--- config.mk ---
export PLATFORM = ihp-sg13g2
export DESIGN_NAME = flex_pipe_register_flat
export DESIGN_NICKNAME = d
export VERILOG_FILES = /design/src/rtl/flex_pipe_register_if.sv /design/src/rtl/flex_pipe_register.sv /design/src/flat_wrapper.sv
export SDC_FILE = /design/constraint.sdc
export NUM_CORES = 1
export LEC_CHECK = 0
export CORE_AREA = 30 30 211 196
export CTS_CLUSTER_SIZE = 8
export DETAILED_ROUTE_END_ITERATION = 10
export DIE_AREA = 0 0 241 226
export DONT_BUFFER_PORTS = 1
export GPL_ROUTABILITY_DRIVEN = 0
export PLACE_DENSITY = 0.84
export SETUP_SLACK_MARGIN = 0.2
export SLEW_MARGIN = 30
export SYNTH_ARGS = -nofsm -noshare
export SYNTH_HDL_FRONTEND = slang
export SYNTH_SLANG_ARGS = --single-unit
export TNS_END_PERCENT = 20
--- constraint.sdc ---
create_clock -name i_clk -period 2.95 [get_ports i_clk]
set_clock_uncertainty 0.05 [all_clocks]
set_input_delay 0.59 -clock i_clk [delete_from_list [all_inputs] [get_ports i_clk]]
set_output_delay 0.59 -clock i_clk [all_outputs]
set_load 0.01 [all_outputs]
--- src/rtl/flex_pipe_register_if.sv ---
// Valid/ready bus for flex_pipe_register: upstream
// word in, downstream word out, one bundle.
interface flex_pipe_register_if #(
    parameter int WIDTH = 64
);
    logic             i_valid;
    logic             o_ready;
    logic [WIDTH-1:0] i_v_data;
    logic             o_valid;
    logic             i_ready;
    logic [WIDTH-1:0] o_v_data;

    modport slave (
        input  i_valid,
        input  i_v_data,
        input  i_ready,
        output o_ready,
        output o_valid,
        output o_v_data
    );

    modport master (
        output i_valid,
        output i_v_data,
        output i_ready,
        input  o_ready,
        input  o_valid,
        input  o_v_data
    );
endinterface

--- src/rtl/flex_pipe_register.sv ---
// Elastic DEPTH-stage pipeline register with bubble collapse.
// Optional synchronous flush port: define FLEX_PIPE_FLUSH_EN.
module flex_pipe_register #(
    parameter int WIDTH = 64,
    parameter int DEPTH = 4,
    localparam int CW = $clog2(DEPTH + 1)
) (
    input  logic                 i_clk,
    input  logic                 i_rst_n,
`ifdef FLEX_PIPE_FLUSH_EN
    input  logic                 i_flush,
`endif
    flex_pipe_register_if.slave  bus,
    output logic [CW-1:0]        o_count
);

    logic [DEPTH-1:0] valid_q, valid_d;
    logic [WIDTH-1:0] data_q [DEPTH];
    logic [WIDTH-1:0] data_d [DEPTH];
    logic [CW-1:0]    count_q, count_d;
    logic [DEPTH-1:0] rdy;
    logic [DEPTH-1:0] vin;
    logic [WIDTH-1:0] din [DEPTH];
    logic             flush;
    logic             in_xfer;
    logic             out_xfer;
    logic             r;

`ifdef FLEX_PIPE_FLUSH_EN
    assign flush = i_flush;
`else
    assign flush = 1'b0;
`endif

    // A stage can load when it is empty or everything after it moves.
    always_comb begin
        r = bus.i_ready;
        rdy = '0;
        for (int k = DEPTH - 1; k >= 0; k--) begin
            r = !valid_q[k] || r;
            rdy[k] = r;
        end
    end

    always_comb begin
        vin[0] = bus.i_valid;
        din[0] = bus.i_v_data;
        for (int k = 1; k < DEPTH; k++) begin
            vin[k] = valid_q[k-1];
            din[k] = data_q[k-1];
        end
    end

    assign in_xfer  = bus.i_valid && rdy[0] && !flush;
    assign out_xfer = valid_q[DEPTH-1] && bus.i_ready && !flush;

    always_comb begin
        valid_d = valid_q;
        data_d  = data_q;
        if (flush) begin
            valid_d = '0;
        end else begin
            for (int k = 0; k < DEPTH; k++) begin
                if (rdy[k]) begin
                    valid_d[k] = vin[k];
                    if (vin[k]) begin
                        data_d[k] = din[k];
                    end
                end
            end
        end
    end

    always_comb begin
        count_d = count_q;
        if (flush) begin
            count_d = '0;
        end else if (in_xfer && !out_xfer) begin
            count_d = count_q + CW'(1);
        end else if (!in_xfer && out_xfer) begin
            count_d = count_q - CW'(1);
        end
    end

    always_ff @(posedge i_clk or negedge i_rst_n) begin
        if (!i_rst_n) begin
            valid_q <= '0;
            count_q <= '0;
            for (int k = 0; k < DEPTH; k++) begin
                data_q[k] <= '0;
            end
        end else begin
            valid_q <= valid_d;
            count_q <= count_d;
            data_q  <= data_d;
        end
    end

    assign bus.o_ready  = rdy[0] && !flush;
    assign bus.o_valid  = valid_q[DEPTH-1] && !flush;
    assign bus.o_v_data = data_q[DEPTH-1];
    assign o_count      = count_q;

endmodule
--- src/flat_wrapper.sv ---
// flat-port wrapper written by rule: the top's interface ports become plain ports
module flex_pipe_register_flat 
#(
    parameter int WIDTH = 64,
    parameter int DEPTH = 4,
    localparam int CW = $clog2(DEPTH + 1)
)
  (i_clk, i_rst_n, o_count, bus_i_valid, bus_i_v_data, bus_i_ready, bus_o_ready, bus_o_valid, bus_o_v_data);
  flex_pipe_register_if #(.WIDTH(WIDTH)) bus_i ();
  input  logic i_clk;
  input  logic i_rst_n;
  output logic [CW-1:0] o_count;
  input wire logic [$bits(bus_i.i_valid)-1:0] bus_i_valid;
  input wire logic [$bits(bus_i.i_v_data)-1:0] bus_i_v_data;
  input wire logic [$bits(bus_i.i_ready)-1:0] bus_i_ready;
  output wire logic [$bits(bus_i.o_ready)-1:0] bus_o_ready;
  output wire logic [$bits(bus_i.o_valid)-1:0] bus_o_valid;
  output wire logic [$bits(bus_i.o_v_data)-1:0] bus_o_v_data;
  assign bus_i.i_valid = bus_i_valid;
  assign bus_i.i_v_data = bus_i_v_data;
  assign bus_i.i_ready = bus_i_ready;
  assign bus_o_ready = bus_i.o_ready;
  assign bus_o_valid = bus_i.o_valid;
  assign bus_o_v_data = bus_i.o_v_data;
  flex_pipe_register #(.WIDTH(WIDTH), .DEPTH(DEPTH)) u_core (.i_clk(i_clk), .i_rst_n(i_rst_n), .bus(bus_i), .o_count(o_count));
endmodule
--- ihp-sg13g2_excerpts/config.mk ---
# From ihp-sg13g2/config.mk (excerpt)
# The design's config.mk overrides what is set with ?=.
export DONT_USE_CELLS += \
sg13g2_lgcp_1 \
sg13g2_sighold \
sg13g2_slgcp_1 \
sg13g2_dfrbp_2
export MIN_ROUTING_LAYER    ?= Metal2
export MAX_ROUTING_LAYER    ?= Metal5
--- ihp-sg13g2_excerpts/tech.lef ---
# From ihp-sg13g2/lef/sg13g2_tech.lef (excerpt)
LAYER Metal2
  TYPE ROUTING ;
  DIRECTION VERTICAL ;
  PITCH 0.48 ;
  WIDTH 0.20 ;
END Metal2
LAYER Metal3
  TYPE ROUTING ;
  DIRECTION HORIZONTAL ;
  PITCH 0.42 ;
  WIDTH 0.20 ;
END Metal3
LAYER Metal4
  TYPE ROUTING ;
  DIRECTION VERTICAL ;
  PITCH 0.48 ;
  WIDTH 0.20 ;
END Metal4
LAYER Metal5
  TYPE ROUTING ;
  DIRECTION HORIZONTAL ;
  PITCH 0.42 ;
  WIDTH 0.20 ;
END Metal5
# From ihp-sg13g2/lef/sg13g2_stdcell.lef (excerpt)
SITE CoreSite
  CLASS CORE ;
  SIZE 0.48 BY 3.78 ;
END CoreSite
--- ihp-sg13g2_excerpts/setRC.tcl ---
# From ihp-sg13g2/setRC.tcl (excerpt)
# kohm/um and pF/um, for estimates until the routed wires are extracted.
set_layer_rc -layer Metal2 -resistance 2.53519E-03 -capacitance 1.69121E-04
set_layer_rc -layer Metal3 -resistance 1.54329E-03 -capacitance 1.82832E-04
set_layer_rc -layer Metal4 -resistance 6.31424E-04 -capacitance 1.66454E-04
set_layer_rc -layer Metal5 -resistance 6.84051E-04 -capacitance 8.57431E-05
set_wire_rc -signal -resistance 2.07259E-03 -capacitance 1.73072E-04
set_wire_rc -clock -resistance 2.48603E-03 -capacitance 1.44812E-04
--- ihp-sg13g2_excerpts/cells.lib ---
/* Excerpt of the cell library that the flow read, with its values unchanged. It holds, for a
   selection of cell families, the type with the most total area after synthesis (run 1). Some cells
   of the worst setup path after layout (run 1) are included. Delay tables are given for some arcs
   of that path. Of an arc's conditions, only those that set its delay on the path are kept. The
   other tables are samples, cut to their first index points. Everything else is left out. */
/* ihp-sg13g2/lib/sg13g2_stdcell_typ_1p20V_25C.lib */
library (sg13g2_stdcell_typ_1p20V_25C) {
  delay_model : table_lookup;
  capacitive_load_unit (1,pf);
  leakage_power_unit : "1pW";
  time_unit : "1ns";
  voltage_unit : "1V";
  input_threshold_pct_fall : 50;
  input_threshold_pct_rise : 50;
  nom_temperature : 25;
  nom_voltage : 1.2;
  output_threshold_pct_fall : 50;
  output_threshold_pct_rise : 50;
  slew_lower_threshold_pct_fall : 20;
  slew_lower_threshold_pct_rise : 20;
  slew_upper_threshold_pct_fall : 80;
  slew_upper_threshold_pct_rise : 80;
  operating_conditions (sg13g2_stdcell_typ_1p20V_25C) {
    process : 1;
    temperature : 25;
    voltage : 1.2;
  }
  power_lut_template (POWER_7x7ds1) {
    variable_1 : input_transition_time;
    variable_2 : total_output_net_capacitance;
  }
  lu_table_template (TIMING_DELAY_7x7ds1) {
    variable_1 : input_net_transition;
    variable_2 : total_output_net_capacitance;
  }
  power_lut_template (passive_POWER_7x1ds1) {
    variable_1 : input_transition_time;
  }
  cell (sg13g2_buf_1) {
    area : 7.2576;
    cell_leakage_power : 110.317;
    pin (X) {
      direction : "output";
      function : "A";
      timing () {
        related_pin : "A";
        timing_sense : positive_unate;
        timing_type : combinational;
        cell_rise (TIMING_DELAY_7x7ds1) {
          index_1 ("0.0186, 0.0966, 0.174, 0.3294, 0.6408, 1.263, 2.5074");
          index_2 ("0.001, 0.0234, 0.039, 0.0648, 0.108, 0.18, 0.3");
          values ( \
            "0.0497009, 0.115315, 0.158891, 0.230819, 0.350969, 0.551218, 0.884669", \
            "0.0829743, 0.149228, 0.192875, 0.26469, 0.385024, 0.585176, 0.91895", \
            "0.103788, 0.170779, 0.214343, 0.286279, 0.406452, 0.606907, 0.940268", \
            "0.132908, 0.202704, 0.246186, 0.317797, 0.437829, 0.63809, 0.971759", \
            "0.172056, 0.249008, 0.292117, 0.363637, 0.483223, 0.683356, 1.01661", \
            "0.224761, 0.315172, 0.358203, 0.429152, 0.5489, 0.747993, 1.08054", \
            "0.295565, 0.406667, 0.45348, 0.525325, 0.64542, 0.845755, 1.1786" \
          );
        }
      }
    }
    pin (A) {
      direction : "input";
      capacitance : 0.00226339;
    }
  }
  cell (sg13g2_dfrbpq_1) {
    area : 48.9888;
    cell_leakage_power : 510.516;
    pin (Q) {
      direction : "output";
      function : "IQ";
    }
    pin (CLK) {
      direction : "input";
      capacitance : 0.00276968;
      internal_power () {
        rise_power (passive_POWER_7x1ds1) {
          index_1 ("0.0186, 0.0966");
          values ( \
            "0.0110468, 0.0106605" \
          );
        }
      }
    }
    pin (D) {
      direction : "input";
      capacitance : 0.00141962;
    }
    pin (RESET_B) {
      direction : "input";
      capacitance : 0.00508666;
    }
    ff (IQ,IQN) {
      clear : "RESET_B'";
      clocked_on : "CLK";
      next_state : "D";
    }
  }
  cell (sg13g2_inv_4) {
    area : 10.8864;
    pin (Y) {
      direction : "output";
      function : "!(A)";
      timing () {
        related_pin : "A";
        timing_sense : negative_unate;
        timing_type : combinational;
        cell_fall (TIMING_DELAY_7x7ds1) {
          index_1 ("0.0186, 0.0966, 0.174, 0.3294, 0.6408, 1.263, 2.5074");
          index_2 ("0.001, 0.0936, 0.156, 0.2592, 0.432, 0.72, 1.2");
          values ( \
            "0.0162646, 0.0721143, 0.106943, 0.164463, 0.260761, 0.421334, 0.688736", \
            "0.0319803, 0.117677, 0.155566, 0.214491, 0.310953, 0.471342, 0.73874", \
            "0.0399339, 0.151627, 0.196367, 0.260684, 0.359729, 0.520436, 0.787565", \
            "0.0498548, 0.202455, 0.260076, 0.338028, 0.4494, 0.616963, 0.884761", \
            "0.0632911, 0.277363, 0.355427, 0.458509, 0.59727, 0.791468, 1.07765", \
            "0.0809626, 0.381209, 0.492814, 0.63427, 0.822692, 1.06998, 1.41155", \
            "0.10351, 0.516585, 0.67809, 0.883321, 1.14304, 1.48649, 1.93155" \
          );
        }
      }
    }
    pin (A) {
      direction : "input";
      capacitance : 0.0112211;
    }
  }
  cell (sg13g2_mux2_1) {
    area : 18.144;
    cell_leakage_power : 246.339;
    pin (X) {
      direction : "output";
      function : "(!S*A0)+(S*A1)";
      timing () {
        related_pin : "S";
        timing_sense : negative_unate;
        timing_type : combinational;
        when : "(A0 * !A1)";
        cell_fall (TIMING_DELAY_7x7ds1) {
          index_1 ("0.0186, 0.0966, 0.174, 0.3294, 0.6408, 1.263, 2.5074");
          index_2 ("0.001, 0.0234, 0.039, 0.0648, 0.108, 0.18, 0.3");
          values ( \
            "0.138607, 0.204684, 0.240811, 0.299048, 0.395457, 0.555442, 0.821987", \
            "0.171992, 0.237997, 0.274246, 0.332492, 0.428918, 0.58914, 0.855724", \
            "0.193266, 0.259153, 0.295551, 0.353757, 0.450214, 0.610351, 0.876965", \
            "0.223782, 0.289763, 0.326061, 0.384371, 0.480781, 0.640974, 0.90745", \
            "0.268417, 0.334422, 0.370815, 0.429111, 0.525507, 0.685743, 0.952196", \
            "0.330238, 0.396961, 0.433315, 0.491585, 0.588106, 0.748273, 1.01484", \
            "0.412935, 0.481315, 0.517845, 0.576458, 0.672935, 0.833431, 1.0999" \
          );
        }
      }
      internal_power () {
        related_pin : "S";
        rise_power (POWER_7x7ds1) {
          index_1 ("0.0186, 0.0966, 0.174");
          index_2 ("0.001, 0.0234");
          values ( \
            "0.00907677, 0.00945737", \
            "0.00898543, 0.00934673", \
            "0.00895423, 0.00924473" \
          );
        }
      }
    }
    pin (A0) {
      direction : "input";
      capacitance : 0.00278055;
    }
    pin (A1) {
      direction : "input";
      capacitance : 0.00288461;
    }
    pin (S) {
      direction : "input";
      capacitance : 0.00505031;
    }
  }
  cell (sg13g2_nand2_1) {
    area : 7.2576;
    cell_leakage_power : 81.2456;
    pin (Y) {
      direction : "output";
      function : "!(A*B)";
    }
    pin (A) {
      direction : "input";
      capacitance : 0.00288593;
    }
    pin (B) {
      direction : "input";
      capacitance : 0.00297812;
    }
  }
  cell (sg13g2_xnor2_1) {
    area : 14.5152;
    cell_leakage_power : 194.767;
    pin (Y) {
      direction : "output";
      function : "!(A^B)";
    }
    pin (A) {
      direction : "input";
      capacitance : 0.00562179;
    }
    pin (B) {
      direction : "input";
      capacitance : 0.00508831;
    }
  }
}
# == The excerpt's cells in the synthesized netlist (run 1) ==
# synth_cells_by_type
lib_cell,count,area_um2
dfrbpq_1,263,12884.1
mux2_1,256,4644.9
buf_1,64,464.5
xnor2_1,3,43.5
nand2_1,5,36.3
inv_4,1,10.9
other types (20),47,707.6
all cells,639,18791.7

# == Slew, load and delay along the final worst setup path (run 1) ==
# Loads are pin plus wire capacitance. Wire resistance can move a delay away from a plain table lookup.
# layout_launch
path_kind,register to register
launch_clk_at_ns,0.2960
# layout_path_arcs
lib_cell,arc,edge_in_out,wire_delay_in_ns,input_slew_ns,load_cap_pF,arc_delay_ns
dfrbpq_1,CLK -> Q,rise -> rise,0.0000,0.0250,0.0228,0.2225
nor2b_2,B_N -> Y,rise -> rise,0.0003,0.0990,0.0176,0.1664
and4_2,D -> X,rise -> rise,0.0002,0.0880,0.0179,0.2300
inv_4,A -> Y,rise -> fall,0.0002,0.0690,0.0374,0.0555
nand2_2,B -> Y,fall -> rise,0.0004,0.0429,0.0393,0.0917
buf_1,A -> X,rise -> rise,0.0010,0.0936,0.0466,0.2124
buf_1,A -> X,rise -> rise,0.0009,0.1948,0.0481,0.2436
mux2_1,S -> X,rise -> fall,0.0005,0.2009,0.0063,0.2142
# layout_capture
t_arrival_ns,1.7358
required_time_ns,3.0730
setup_slack_ns,1.3372

==> impl_metrics.yaml, run 1 <==
global_route:
  grt_max_degree: 264
  antenna_found_initial: 0
  grt_pass1_wl_um: 40900
  grt_pass1_vias: 5104
  grt_overflow_total: 0
  grt_use_total_pct: 6.59
worst_hold_path:
  min_path_cells: 1
  holdCritPathClass: "reg -> reg"
  hold_path_startpoint: "u_core.valid_q[0]$_DFFE_PN0P_"
  hold_end: "u_core.valid_q[1]$_DFFE_PN0P_"
synth:
  ys.warnings.count: 1
  yosysUniqueCellTypes: 26
  synthXorXnorAreaFrac_pct: 0.232
  ys_ff_latch: 263
  synth_compound_area_share_pct: 0.232
  syn_inst: 639
  syn_nets: 707
  synth_comb_area_leader: "multiplexers"
  synthMuxAreaShare_pct: 24.7
  seq_area_frac_synth_pct: 68.6
  synthFlopType: "dfrbpq_1"
  netlist_area_sq_mm: 0.0188
  avgSynthCellArea_sq_um: 29.4
  yosys.area_share.simple_pct: 0.994
finish:
  regArea_sq_mm: 0.0129
  multi_input_area_sq_mm: 0.00492
  layout.nets: 699
  fill_cells: 1075
  final_layout_size_suffix_gt1_share_pct: 8.95
  utilization_pct: 68.7
  fin_cells: 637
  final_area_sq_mm: 0.0202
  antenna_cells: 0
  syn2layout_area_growth_pct: 7.25
timing:
  fmax_ghz: 0.620
  min_period_ns: 1.61
  setup_tns_ns: 0
  drv_slew: 0
  relSlewSlack_pct: 85.5
  drv_fanout: 0
  setup_viol: 0
  worst_slack_ns: 1.34
  rsz0062_at_grt: "no"
  fin_crit_sh_pct: 54.7
  hold_viol_final: 0
  finalHoldWorstSlack_ns: 0.256
  tightest_slew_ns: 0.363
floorplan:
  die-area_sq_mm: 0.0545
  core-area_sq_mm: 0.0293
  fp.dieH_um: 226
  nWellTaps: 0
  die_w_um: 241
  floorplan.initialDensity_pct: 64.1
  row_count: 43
  io_pins: 137
placed_design:
  dp_cells: 587
  dp_hpwl_um: 19500
  dpl_worst_slack_ns: 1.05
  postPlaceCellArea_sq_mm: 0.0181
  portBuffers: 0
worst_setup_path:
  critPathLaunchType: "flip-flop"
  path_buf_inv: 3
  reg2regPathDepth: 7
  cpMostUsedCell: "buf_1"
  critPathMaxFanout: 8
  cp-end-kind: "flip-flop"
  cp_slowest_stage_delay_ns: 0.24
  criticalPathCategory: "reg -> reg"
  r2r_slack_ns: 1.34
  crit_chain: "nor2b_2 > and4_2 > inv_4 > nand2_2 > buf_1 > buf_1 > mux2_1"
  slowest_stage: "buf_1"
  worstSetupStartpoint: "u_core.valid_q[3]$_DFFE_PN0P_"
  critPathRequiredTime_ns: 3.07
  arrival_ns: 1.74
  timing.rr.end: "u_core.data_q[233]$_DFFE_PN0P_"
  rr_startpoint: "u_core.valid_q[3]$_DFFE_PN0P_"
  critPathTopFamily: "buffers and inverters"
clocking:
  numCtsBuffers: 42
  cts_tree: "done"
  clock-sinks: 263
  cts_resized: 0
  cts_hold_buf: 0
  htreeDepth: 3
  cts_root_buf: "buf_8"
  path_clk_slew_ns: 0.03
  cts_max_path_buffers: 3
  clk_latency_ns: 0.30
  post-cts-setup-buffer-count: 0
routing:
  routedWlPerCell_um: 42.6
  drc: 0
  wl_um: 27100
  ant_nets: 0
  avgViaCountPerCell: 7.26
  firstDrtPassIters: 4
  drt_iter0_markers: 196
  vias: 4625
pwr:
  total_power_mw: 11.2
  ir_drop_mv: 5.00
  power_leakage_nw: 768
  pwr_density_cell_mw_per_mm2: 557
status:
  outcome: "finished, final reports clean"
job:
  cap_violations: 0
## cells by family after synthesis
logic type,Yosys count
AO/OA/AOI/OAI,4
XOR/XNOR,3
buffers and inverters,94
flip-flops,263
multiplexers,256
AND/OR/NAND/NOR,19
## routing by layer
metal / routed length (um) / share of wire [%] / track usage [%] / up-vias
Metal5: 0 / 0 / 0 / -
Metal4: 425 / 1.6 / 0.199 / 0
Metal3: 11200 / 41 / 9.94 / 26
Metal2: 15500 / 57 / 17.0 / 2214
Metal1: - / - / - / 2385
## power breakdown
| group | total [mW] | internal, mW | switching (mW) |
|---|---|---|---|
| Clock | 3.20 | 2.19 | 1.01 |
| Combinational | 0.980 | 0.701 | 0.279 |
| Sequential | 7.05 | 6.40 | 0.651 |
| Total | 11.2 | 9.29 | 1.94 |
## final cells by class
cell class	instances	area share, %
clock buffer	49	10.1
clock inverter	1	0.0270
inverter	2	0.0810
multi-input combinational	282	24.4
sequential	263	63.9
timing repair buffer	40	1.50
## worst reg2reg max path: stages (launching register included)
cell	delay [ns]
dfrbpq_1	0.22
nor2b_2	0.17
and4_2	0.23
inv_4	0.06
nand2_2	0.09
buf_1	0.21
buf_1	0.24
mux2_1	0.21
## cell usage in the layout, fill, tap and decap left out
cell,instances
and3_1,2
nor2_1,1
dfrbpq_1,263
xnor2_1,3
buf_16,40
inv_1,2
buf_4,1
o21ai_1,1
nand2b_1,3
a21oi_1,1
mux2_1,256
a22oi_1,1
inv_4,1
a221oi_1,1
and4_2,1
nand2_1,5
buf_8,9
buf_1,36
nand2_2,1
and4_1,1
and2_1,1
nand3_1,1
nor2b_2,1
or2_1,1
nor3_1,1
buf_2,3
## worst max path at each step
stage / slack, ns / end / cells after the start
4_1_cts: 1.30 / bus_o_ready / 3
5_1_grt: 1.20 / u_core.data_q[233]$_DFFE_PN0P_ / 7
3_5_place_dp: 1.05 / u_core.data_q[233]$_DFFE_PN0P_ / 7
2_1_floorplan: 1.39 / bus_o_ready / 3
3_3_place_gp: 1.09 / u_core.data_q[227]$_DFFE_PN0P_ / 7
6_report: 1.34 / u_core.data_q[233]$_DFFE_PN0P_ / 7
## cell usage after synthesis, drive strengths merged, types with 2 or more instances
| library cell | instances | area (sq um) |
|---|---|---|
| and4 | 2 | 30.8 |
| nand2b | 3 | 27.2 |
| dfrbpq | 263 | 12900 |
| and3 | 2 | 25.4 |
| inv | 2 | 16.3 |
| mux2 | 256 | 4640 |
| buf | 92 | 973 |
| xnor2 | 3 | 43.5 |
| nand2 | 6 | 47.2 |
## sequential cells by signal, indices dropped and copies added, names as in the netlist
register and cells:
u_core.o_count 3, u_core.bus.o_v_data 64, u_core.data_q 192, u_core.valid_q 4
No activity file was read; power rests on OpenSTA's default activity.
==> inputs of run 2 (changes only) <==
- CORE_AREA: 30 30 211 196 -> 30 30 226 210
- DIE_AREA: 0 0 241 226 -> 0 0 256 240
- PLACE_DENSITY: 0.84 -> 0.75
- clock period: 2.95 -> 1.44 ns (I/O delays scaled with it)
==> run 2 against run 1 <==
Against the previous run: flip-flop and latch count stayed put; sequential power is 100% higher; design area rose by 2.5%; power up 110%; largest cell class unchanged; largest power group unchanged; highest routed layer unchanged.
==> impl_metrics.yaml, run 2 (synthesis results as in run 1) <==
timing:
  setup_tns_ns: 0
  drv_slew: 0
  finalHoldWorstSlack_ns: 0.0647
  rsz0062_at_grt: "yes"
  drv_fanout: 0
  fmax_ghz: 0.813
  fin_crit_sh_pct: 85.5
  tightest_slew_ns: 0.370
  relSlewSlack_pct: 85.2
  min_period_ns: 1.23
  setup_viol: 0
  hold_viol_final: 0
floorplan:
  fp.dieH_um: 240
  nWellTaps: 0
  io_pins: 137
  row_count: 47
  die-area_sq_mm: 0.0614
  floorplan.initialDensity_pct: 54.1
  core-area_sq_mm: 0.0347
  die_w_um: 256
global_route:
  grt_pass1_wl_um: 40700
  grt_max_degree: 264
  grt_use_total_pct: 5.86
  grt_overflow_total: 0
  grt_pass1_vias: 5095
  antenna_found_initial: 0
status:
  outcome: "finished, final reports clean"
routing:
  ant_nets: 0
  vias: 4504
  drc: 0
  wl_um: 27400
  drt_iter0_markers: 241
  firstDrtPassIters: 4
  avgViaCountPerCell: 6.82
  routedWlPerCell_um: 41.6
finish:
  largest_reg_flops: 192
  regArea_sq_mm: 0.0129
  layout.nets: 722
  final_layout_size_suffix_gt1_share_pct: 13.5
  final_cell_mix: "263 x dfrbpq_1, 256 x mux2_1, 42 x buf_16, 29 x buf_1, 22 x buf_8"
  fill_cells: 1487
  syn2layout_area_growth_pct: 9.89
  top_register: "u_core.data_q"
  antenna_cells: 0
  utilization_pct: 59.5
  multi_input_area_sq_mm: 0.00493
  final_common_cell: "dfrbpq_1"
pwr:
  power_leakage_nw: 1080
  pwr_density_cell_mw_per_mm2: 1120
  ir_drop_mv: 20.6
worst_setup_path:
  critPathTopFamily: "simple AND/OR/NAND/NOR gates"
  critPathLaunchType: "flip-flop"
  criticalPathCategory: "reg -> reg"
  critPathMaxFanout: 6
  arrival_ns: 1.36
  path_buf_inv: 4
  cpMostUsedCell: "buf_1"
  slowest_stage: "and4_2"
  critPathRequiredTime_ns: 1.57
  crit_chain: "nor2b_2 > and4_2 > inv_4 > nand2_2 > buf_8 > buf_1 > buf_1 > mux2_1"
  cp-end-kind: "flip-flop"
  cp_slowest_stage_delay_ns: 0.20
worst_hold_path:
  holdCritPathClass: "in -> reg"
job:
  cap_violations: 0
placed_design:
  dp_hpwl_um: 19800
  portBuffers: 0
clocking:
  clock-sinks: 263
  cts_root_buf: "buf_8"
  clk_latency_ns: 0.30
  cts_tree: "done"
  cts_max_path_buffers: 3
  htreeDepth: 3
  path_clk_slew_ns: 0.03
  numCtsBuffers: 42
  cts_hold_buf: 0
==> run 2: layout make-up <==
| type | count | share of cell area [%] |
|---|---|---|
| Timing Repair Buffer | 63 | 3.83 |
| Clock inverter | 1 | 0.0264 |
| Clock buffer | 49 | 9.81 |
| Multi-Input combinational cell | 282 | 23.9 |
| Inverter | 2 | 0.0791 |
| Sequential cell | 263 | 62.4 |
==> run 2: worst register-to-register path, stage delays in order, from the launching register on <==
cell and delay [ns]:
dfrbpq_1 0.18, nor2b_2 0.14, and4_2 0.20, inv_4 0.06, nand2_2 0.07, buf_8 0.10, buf_1 0.08, buf_1 0.08
mux2_1 0.16
==> run 2: per-layer routing <==
| metal | wire (um) | GRT usage, % | share of wire [%] | vias up |
|---|---|---|---|---|
| Metal1 | - | - | - | 2418 |
| Metal2 | 15400 | 14.5 | 56 | 2080 |
| Metal3 | 12000 | 9.37 | 44 | 6 |
| Metal4 | 11 | 0 | 0.040 | 0 |
| Metal5 | 0 | 0 | 0 | - |
==> run 2: worst paths after layout <==
path | startpoint | to | slack (ns) | depth (start not counted)
min | bus_i_v_data[20] | u_core.data_q[212]$_DFFE_PN0P_ | 0.06 | 1
max | u_core.valid_q[3]$_DFFE_PN0P_ | u_core.data_q[245]$_DFFE_PN0P_ | 0.21 | 8
max reg2reg | u_core.valid_q[3]$_DFFE_PN0P_ | u_core.data_q[245]$_DFFE_PN0P_ | 0.21 | 8
min in group asynchronous | i_rst_n | u_core.data_q[231]$_DFFE_PN0P_ | 0.08 | 0
min reg2reg | u_core.data_q[99]$_DFFE_PN0P_ | u_core.bus.o_v_data[35]$_DFFE_PN0P_ | 0.26 | 1
max in group asynchronous | i_rst_n | u_core.data_q[195]$_DFFE_PN0P_ | 0.98 | 0
==> run 2: where the power goes <==
part           internal [mW]  switching (mW)  total [mW]
Combinational           1.55           0.561        2.11
Sequential              13.1            1.29        14.4
Clock                   4.48            2.10        6.58
Total                   19.1            3.95        23.1
==> run 2: timing repair <==
item / 4_1_cts / 5_1_grt
gates resized for setup: 9 / 17
setup buffers: 1 / 10
setup endpoints to repair: 78 / 150
pin swaps: 1 / 1
==> run 2: stage by stage <==
step | total power, mW | setup WS, ns | area, sq um | instances
after floorplan | 16.1 | 0.245 | 18800 | 639
after global placement | 16.5 | 0.0480 | 18400 | 599
after detailed placement | 16.6 | -0.0104 | 18400 | 599
after CTS | 23.2 | 0.161 | 20500 | 650
after global routing | 23.9 | 0.148 | 20600 | 660
final | 23.1 | 0.209 | 20600 | 660
==> inputs of run 3 (changes only) <==
- CORE_AREA: 30 30 226 210 -> 30 30 225 208
- CTS_BUF_LIST: default -> sg13g2_buf_4
- DIE_AREA: 0 0 256 240 -> 0 0 255 238
- PLACE_DENSITY: 0.75 -> 0.76
==> run 3 against run 2 <==
Against the previous run: the run now ends with negative hold slack unresolved; wire length up 1.3%; non-clock buffer count up 55; die area fell by 1.2%; count of clock-buffer cells in the layout rose by 8; critical endpoint is now bus_o_ready; via count rose by 7.5%; register-to-register slack got worse by 0.06 ns; power fell by 14%; critical path type is now reg -> out.
==> impl_metrics.yaml, run 3 (synthesis results as in run 1) <==
finish:
  final_cell_mix: "263 x dfrbpq_1, 256 x mux2_1, 66 x buf_4, 65 x dlygate4sd3_1, 22 x inv_1"
  final_layout_size_suffix_gt1_share_pct: 14.1
  final_area_sq_mm: 0.0206
  fill_cells: 1510
  top_register: "u_core.data_q"
  final_common_cell: "dfrbpq_1"
  largest_reg_flops: 192
  antenna_cells: 0
  layout.nets: 787
  fin_cells: 750
  syn2layout_area_growth_pct: 9.58
floorplan:
  die_w_um: 255
  fp.dieH_um: 238
  io_pins: 137
  core-area_sq_mm: 0.0345
  nWellTaps: 0
  die-area_sq_mm: 0.0607
  row_count: 47
  floorplan.initialDensity_pct: 54.4
worst_setup_path:
  critPathTopFamily: "simple AND/OR/NAND/NOR gates"
  worstSetupStartpoint: "u_core.valid_q[3]$_DFFE_PN0P_"
  critPathMaxFanout: 5
  timing.rr.end: "u_core.data_q[171]$_DFFE_PN0P_"
  reg2regPathDepth: 7
  criticalPathCategory: "reg -> out"
  cp_slowest_stage_delay_ns: 0.19
  rr_startpoint: "u_core.valid_q[3]$_DFFE_PN0P_"
  path_buf_inv: 2
  crit_chain: "nor2b_2 > and4_2 > inv_4 > buf_8"
  cp-end-kind: "output port"
  r2r_slack_ns: 0.15
  crit_cells: 4
  slowest_stage: "and4_2"
  critPathLaunchType: "flip-flop"
  arrival_ns: 0.99
  critPathRequiredTime_ns: 1.10
  crit_end: "bus_o_ready"
timing:
  relSlewSlack_pct: 90.4
  setup_viol: 0
  drv_slew: 0
  min_period_ns: 1.33
  rsz0062_at_grt: "yes"
  fmax_ghz: 0.754
  finalHoldWorstSlack_ns: -0.0148
  drv_fanout: 0
  fin_crit_sh_pct: 92.1
  setup_tns_ns: 0
  hold_viol_final: 3
  worst_slack_ns: 0.114
  tightest_slew_ns: 0.241
pwr:
  ir_drop_mv: 10.4
  total_power_mw: 19.8
  pwr_density_cell_mw_per_mm2: 961
  power_leakage_nw: 1050
routing:
  drt_iter0_markers: 236
  ant_nets: 0
  vias: 4843
  routedWlPerCell_um: 37.1
  avgViaCountPerCell: 6.46
  drc: 0
  wl_um: 27800
  firstDrtPassIters: 4
global_route:
  use_metal3_pct: 9.80
  antenna_found_initial: 0
  grt_pass1_vias: 5512
  grt_overflow_total: 0
  grtUsagemetal4_pct: 0.119
  grt_use_total_pct: 6.02
  grt_pass1_wl_um: 42600
  metal2_usage_pct: 14.6
  grt-busiest-layer: "Metal2"
  grt_max_degree: 264
clocking:
  numCtsBuffers: 52
  htreeDepth: 3
  clk_latency_ns: 0.38
  clock-sinks: 263
  cts_tree: "done"
  cts_root_buf: "buf_4"
  cts_max_path_buffers: 3
  path_clk_slew_ns: 0.05
status:
  outcome: "finished with violations"
  violations: "negative hold slack"
placed_design:
  postPlaceCellArea_sq_mm: 0.0184
  dpl_worst_slack_ns: 0.0290
  dp_cells: 599
  dp_hpwl_um: 19900
  portBuffers: 0
worst_hold_path:
  holdCritPathClass: "in -> async"
job:
  cap_violations: 0
[run 3: cell types whose count changed in the layout (fill, tap and decap cells not counted), sizes merged]
cell / delta
inv: +27
dlygate4sd3: +65
buf: -2
[run 3: worst min-delay path by stage]
| stage | startpoint | to | depth (start not counted) |
|---|---|---|---|
| floorplan | u_core.valid_q[0]$_DFFE_PN0P_ | u_core.valid_q[1]$_DFFE_PN0P_ | 1 |
| global placement | u_core.valid_q[0]$_DFFE_PN0P_ | u_core.valid_q[1]$_DFFE_PN0P_ | 1 |
| detailed placement | u_core.data_q[202]$_DFFE_PN0P_ | u_core.data_q[138]$_DFFE_PN0P_ | 1 |
| CTS | bus_i_valid | u_core.o_count[2]$_DFFE_PN0P_ | 3 |
| global route | i_rst_n | u_core.data_q[229]$_DFFE_PN0P_ | 0 |
| finish | i_rst_n | u_core.data_q[229]$_DFFE_PN0P_ | 0 |
[run 3: routing by layer]
layer,vias up,part of all wire (%),routed length [um]
Metal1,2589,-,-
Metal2,2234,56,15600
Metal3,20,43,12000
Metal4,0,0.65,181
Metal5,-,0,0
[run 3: cell type report]
class / count / area [sq um] / share of cell area, %
Clock buffer: 57 / 827 / 4.02
Clock inverter: 28 / 176 / 0.855
Inverter: 2 / 16.3 / 0.0793
Multi-Input combinational cell: 282 / 4920 / 23.9
Sequential cell: 263 / 12900 / 62.6
Timing Repair Buffer: 118 / 1770 / 8.57
[run 3: where the power goes]
group	internal (mW)	total (mW)	switching [mW]
Combinational	1.64	2.23	0.586
Clock	1.53	3.22	1.69
Sequential	13.1	14.3	1.28
Total	16.2	19.8	3.56
[run 3: worst register-to-register path, stage delays in order, from the launching register on]
cell and delay, ns:
dfrbpq_1 0.18, nor2b_2 0.11, buf_1 0.11, nand3_1 0.11, nand2_1 0.14, buf_8 0.12, buf_2 0.16, mux2_1 0.19
[run 3: what timing repair did]
action,CTS,global route
pin swaps,1,0
setup buffers,1,0
resized for setup,13,5
hold endpoints to repair,65,0
hold buffers,65,0
endpoints found under the setup margin,131,181
[run 3: metrics by stage]
step / utilization [%] / hold slack (ns)
2_1_floorplan: - / 0.222
3_3_place_gp: 53.4 / 0.238
3_5_place_dp: 53.4 / 0.256
4_1_cts: 59.5 / 0.0755
5_1_grt: 59.6 / 0.0410
6_report: 59.6 / -0.0148
